--- src/rtl/multicycle_pkg.sv ---
// Shared state encodings, instruction-class constants and control word
// for the multicycle controller.
package multicycle_pkg;

  typedef enum logic [3:0] {
    FETCH    = 4'd0,
    DECODE   = 4'd1,
    MEMADR   = 4'd2,
    MEMREAD  = 4'd3,
    MEMWB    = 4'd4,
    MEMWRITE = 4'd5,
    EXECR    = 4'd6,
    EXECI    = 4'd7,
    ALUWB    = 4'd8,
    BRANCH   = 4'd9
  } state_t;

  localparam logic [1:0] OP_LDR = 2'b00;
  localparam logic [1:0] OP_STR = 2'b01;
  localparam logic [1:0] OP_B   = 2'b10;
  localparam logic [1:0] OP_DP  = 2'b11;

  typedef struct packed {
    logic       irwrite;
    logic       nextpc;
    logic       adrsrc;
    logic       alusrca;
    logic [1:0] alusrcb;
    logic [1:0] resultsrc;
    logic       aluop;
    logic       regw;
    logic       memw;
    logic       branch;
  } ctrl_t;

endpackage

--- src/rtl/mc_output_decoder.sv ---
// Combinational state-to-control-word decode plus Op-driven immediate and
// register-address selects.
module mc_output_decoder
  import multicycle_pkg::*;
(
  input  state_t     state,
  input  logic       memready,
  input  logic [1:0] op,
  output ctrl_t      ctrl,
  output logic [1:0] immsrc,
  output logic [1:0] regsrc
);

  always_comb begin
    ctrl = '0;
    case (state)
      FETCH: begin
        ctrl.alusrca   = 1'b1;
        ctrl.alusrcb   = 2'b10;
        ctrl.resultsrc = 2'b10;
        ctrl.irwrite   = memready;
        ctrl.nextpc    = memready;
      end
      DECODE: begin
        ctrl.alusrca   = 1'b1;
        ctrl.alusrcb   = 2'b10;
        ctrl.resultsrc = 2'b10;
      end
      MEMADR: begin
        ctrl.alusrcb = 2'b01;
      end
      MEMREAD: begin
        ctrl.adrsrc = 1'b1;
      end
      MEMWB: begin
        ctrl.resultsrc = 2'b01;
        ctrl.regw      = 1'b1;
      end
      MEMWRITE: begin
        ctrl.adrsrc = 1'b1;
        ctrl.memw   = 1'b1;
      end
      EXECR: begin
        ctrl.aluop = 1'b1;
      end
      EXECI: begin
        ctrl.alusrcb = 2'b01;
        ctrl.aluop   = 1'b1;
      end
      ALUWB: begin
        ctrl.regw = 1'b1;
      end
      BRANCH: begin
        ctrl.alusrcb   = 2'b01;
        ctrl.resultsrc = 2'b10;
        ctrl.branch    = 1'b1;
      end
      default: ctrl = '0;
    endcase
  end

  always_comb begin
    immsrc = 2'b00;
    regsrc = 2'b00;
    case (op)
      OP_LDR: begin immsrc = 2'b01; regsrc = 2'b00; end
      OP_STR: begin immsrc = 2'b01; regsrc = 2'b10; end
      OP_B:   begin immsrc = 2'b10; regsrc = 2'b01; end
      default: begin immsrc = 2'b00; regsrc = 2'b00; end
    endcase
  end

endmodule

--- src/rtl/multicycle_fsm.sv ---
// Multicycle processor main controller: state register and next-state logic,
// with the control word produced by mc_output_decoder.
module multicycle_fsm
  import multicycle_pkg::*;
(
  input  logic       clk,
  input  logic       reset,
  input  logic [1:0] Op,
  input  logic [5:0] Funct,
  input  logic       MemReady,
  output logic       IRWrite,
  output logic       NextPC,
  output logic       AdrSrc,
  output logic       ALUSrcA,
  output logic [1:0] ALUSrcB,
  output logic [1:0] ResultSrc,
  output logic       ALUOp,
  output logic       RegW,
  output logic       MemW,
  output logic       Branch,
  output logic [1:0] ImmSrc,
  output logic [1:0] RegSrc,
  output logic [3:0] State
);

  state_t state_q;
  state_t state_d;
  state_t dec_state;
  ctrl_t  ctrl;
  logic   unused_funct;

  assign unused_funct = ^Funct[4:0];

  always_comb begin
    state_d = FETCH;
    case (state_q)
      FETCH:    state_d = MemReady ? DECODE : FETCH;
      DECODE: begin
        case (Op)
          OP_LDR, OP_STR: state_d = MEMADR;
          OP_B:           state_d = BRANCH;
          default:        state_d = Funct[5] ? EXECI : EXECR;
        endcase
      end
      MEMADR: begin
        case (Op)
          OP_LDR:  state_d = MEMREAD;
          OP_STR:  state_d = MEMWRITE;
          default: state_d = FETCH;
        endcase
      end
      MEMREAD:  state_d = MemReady ? MEMWB : MEMREAD;
      MEMWB:    state_d = FETCH;
      MEMWRITE: state_d = MemReady ? FETCH : MEMWRITE;
      EXECR:    state_d = ALUWB;
      EXECI:    state_d = ALUWB;
      ALUWB:    state_d = FETCH;
      BRANCH:   state_d = FETCH;
      default:  state_d = FETCH;
    endcase
  end

  always_ff @(posedge clk) begin
    if (reset) state_q <= FETCH;
    else       state_q <= state_d;
  end

  // While reset is held the decoder sees FETCH with MemReady masked, so the
  // mux selects read as FETCH and every enable stays low.
  assign dec_state = reset ? FETCH : state_q;

  mc_output_decoder u_dec (
    .state    (dec_state),
    .memready (MemReady & ~reset),
    .op       (Op),
    .ctrl     (ctrl),
    .immsrc   (ImmSrc),
    .regsrc   (RegSrc)
  );

  assign IRWrite   = ctrl.irwrite;
  assign NextPC    = ctrl.nextpc;
  assign AdrSrc    = ctrl.adrsrc;
  assign ALUSrcA   = ctrl.alusrca;
  assign ALUSrcB   = ctrl.alusrcb;
  assign ResultSrc = ctrl.resultsrc;
  assign ALUOp     = ctrl.aluop;
  assign RegW      = ctrl.regw;
  assign MemW      = ctrl.memw;
  assign Branch    = ctrl.branch;
  assign State     = state_q;

endmodule
--- config.mk ---
export PLATFORM = ihp-sg13g2
export DESIGN_NAME = multicycle_fsm
export DESIGN_NICKNAME = d
export VERILOG_FILES = /design/src/rtl/multicycle_pkg.sv /design/src/rtl/mc_output_decoder.sv /design/src/rtl/multicycle_fsm.sv
export SDC_FILE = /design/constraint.sdc
export NUM_CORES = 1
export LEC_CHECK = 0
export ABC_AREA = 1
export BUFFER_PORTS_ARGS = -buffer_cell sg13g2_buf_2
export CORE_AREA = 18 18 81 84
export DETAILED_ROUTE_END_ITERATION = 6
export DIE_AREA = 0 0 99 102
export GPL_ROUTABILITY_DRIVEN = 0
export GPL_TIMING_DRIVEN = 0
export PLACE_DENSITY = 0.43
export SYNTH_ARGS = -nofsm -noshare
export SYNTH_HDL_FRONTEND = slang
export SYNTH_SLANG_ARGS = --single-unit
--- constraint.sdc ---
create_clock -name clk -period 0.9 [get_ports clk]
set_clock_uncertainty 0.05 [all_clocks]
set_input_delay 0.09 -clock clk [delete_from_list [all_inputs] [get_ports clk]]
set_output_delay 0.09 -clock clk [all_outputs]
set_load 0.1 [all_outputs]
==> run summary <==
Grt ovf: 0
Critical Path Start: State[0]
Largest cells by area after synthesis: dfrbpq_1, nor2_1, nand2_1
Clock transition at path regs: 30 ps
Post-route ant nets: 0
Final critical-path share of the clock period: 121%
Reg2Reg Setup Slack: -110 ps
Mapped cell area: 737 sq um
Synth cell count leaders: nor2_1, nand2_1, inv_1
Critical path class: reg2out
CTS Root Cell: buf_2
Final nets: 136
Top cell type's share of synthesized area: 26.6%
Worst slew pin tran: 217 ps
Die area: 10100 sq um
Post-synthesis register bit count: 4
DRT Pass-1 Iters: 4
Max frequency: 917 MHz
Worst reg2reg endpoint: State[0]
Post-synth top flop: dfrbpq_1
Max-cap violations: 0
Max-fanout violation count: 0
# Taps: 0
First-pass GRT wire length: 3.72 mm
WL final: 2.40 mm
Tmin final: 1090 ps
Synth area leader: dfrbpq_1
Max Slew Vio Count: 0
CP Launch Type: flop
DRC Markers: 0
Leak Pwr: 164 nW
Initial DRC count: 32
DR WL/cell: 19.5 um
Post-synthesis compound-gate area fraction: 12.3%
Initial antenna violation count: 0
Number of global-route vias before repair: 614
Num rows: 17
CTS sink cnt: 4
Setup TNS Final: -1360 ps
Status: complete, but fails checks
Num ports: 31
Die Span Y: 102 um
CP required: 760 ps
Count leader, synth: nor2_1
CTS tree: done
Worst R2R Start: State[2]
Largest net degree at the start of global routing: 9
Fin cells: 123
Total global-route track usage: 3.39%
Worst Path Arrival: 950 ps
RSZ-0062 raised after global routing: yes
Power Dens Cells: 549 nW/um^2
Largest register FFs: 4
# diodes: 0
Via density: 4.70
Clock Latency Late Sink: 140 ps
Final setup margin: -191 ps
Setup violators final: 15
Gate count of the mapped netlist: 70
Placed cells: 99
Simple logic cell fraction of the synthesized area: 47.8%
CTS max path bufs: 2
Starting Density: 18.4%
Distinct cells, synth: 19
Final hold vios: 0
Multiplexer share of the synthesized area: 0%
Share of layout cells above drive strength 1: 56.9%
Core area: 4010 sq um
H-tree levels: 1
Worst Reg-to-Reg Cells: 9
Rel. slew slack: 91.3%
Avg Cell Area, Syn: 10.5 sq um
Largest family of logic cells by synthesized area: simple AND/OR/NAND/NOR gates
Num CTS Buffers: 3
IO buf count: 25
Die width: 99 um
Sequential area share after synthesis: 26.6%
Hold buffer count at CTS: 0
HP Class: in2reg
Synth Warn #: 1
Via count: 578
Critical Path End: ALUSrcB[0]
Worst-path fanout max: 3
Failing checks: setup timing
Hpwl dp: 1.79 mm
Xor/xnor share of the synthesized area: 0%
VDD IR max: 2840 uV
Area Growth Syn to Fin: 117%
Endpoint class of the critical path: output port
## report_power, final
| part | switching (mW) | internal (mW) | total [mW] |
|---|---|---|---|
| logic | 0.302 | 0.190 | 0.492 |
| clock network | 0.0444 | 0.0650 | 0.109 |
| registers | 0.0132 | 0.264 | 0.277 |
| total | 0.359 | 0.519 | 0.878 |
## worst max-delay path: stages (launching register included)
cell,delay (ps)
dfrbpq_2,210
inv_2,40
nor2_2,90
nand2b_1,110
nor2_2,100
a21oi_2,40
o21ai_1,80
buf_8,150
## worst min-delay path by stage
stage | startpoint | slack [ps] | end | cells after the start
4_1_cts | Op[0] | 140 | State[1] | 4
3_5_place_dp | Op[0] | 290 | State[1] | 4
3_3_place_gp | Op[0] | 290 | State[1] | 4
5_1_grt | Op[0] | 160 | State[1] | 4
6_report | Op[0] | 150 | State[1] | 4
2_1_floorplan | Op[1] | 190 | State[1] | 3
## per-layer routing
layer	track usage, %	wire length [um]
Metal5	0	0
Metal4	0	15
Metal3	4.98	947
Metal2	8.98	1440
## logic make-up after synthesis
| family | after synthesis |
|---|---|
| AO/OA/AOI/OAI | 9 |
| flip-flops | 4 |
| other | 1 |
| AND/OR/NAND/NOR | 42 |
| buffers and inverters | 14 |
## cells in the final DEF (no fill, tap or decap), drive strengths merged
cell	netlist	layout
o21ai	2	2
nand3	4	4
nor2b	3	3
buf	3	53
tiehi	1	4
nor2	18	18
nor3	3	3
inv	11	11
nand4	1	1
nand2b	2	2
nand2	11	11
a21oi	6	6
dfrbpq	4	4
a21o	1	1
## per-stage QoR
| stage | total power, mW | util, % | hold WS [ps] | area, sq um | setup slack (ps) |
|---|---|---|---|---|---|
| after floorplan | 0.575 | - | 185 | 867 | -906 |
| after global placement | 0.648 | 27.3 | 293 | 1090 | -180 |
| after detailed placement | 0.649 | 27.5 | 291 | 1100 | -195 |
| after CTS | 0.855 | 37.0 | 144 | 1480 | -198 |
| after global routing | 0.928 | 39.9 | 159 | 1600 | -276 |
| final | 0.878 | 39.9 | 151 | 1600 | -191 |
## layout make-up
type | instances | area [sq um]
inverters | 11 | 85.3
fillers | 274 | 2410
repair buffers | 47 | 655
tie cells | 4 | 29.0
flip-flops and latches | 4 | 203
clock buffers | 3 | 27.2
multi-input cells | 51 | 523
plain buffers | 3 | 78.0
## repair_timing
item	in CTS	in global routing
resized for setup	31	12
pin swaps	10	8
endpoints found under the setup margin	15	16
setup buffers	18	6
Power figures use the tool's default switching activity.
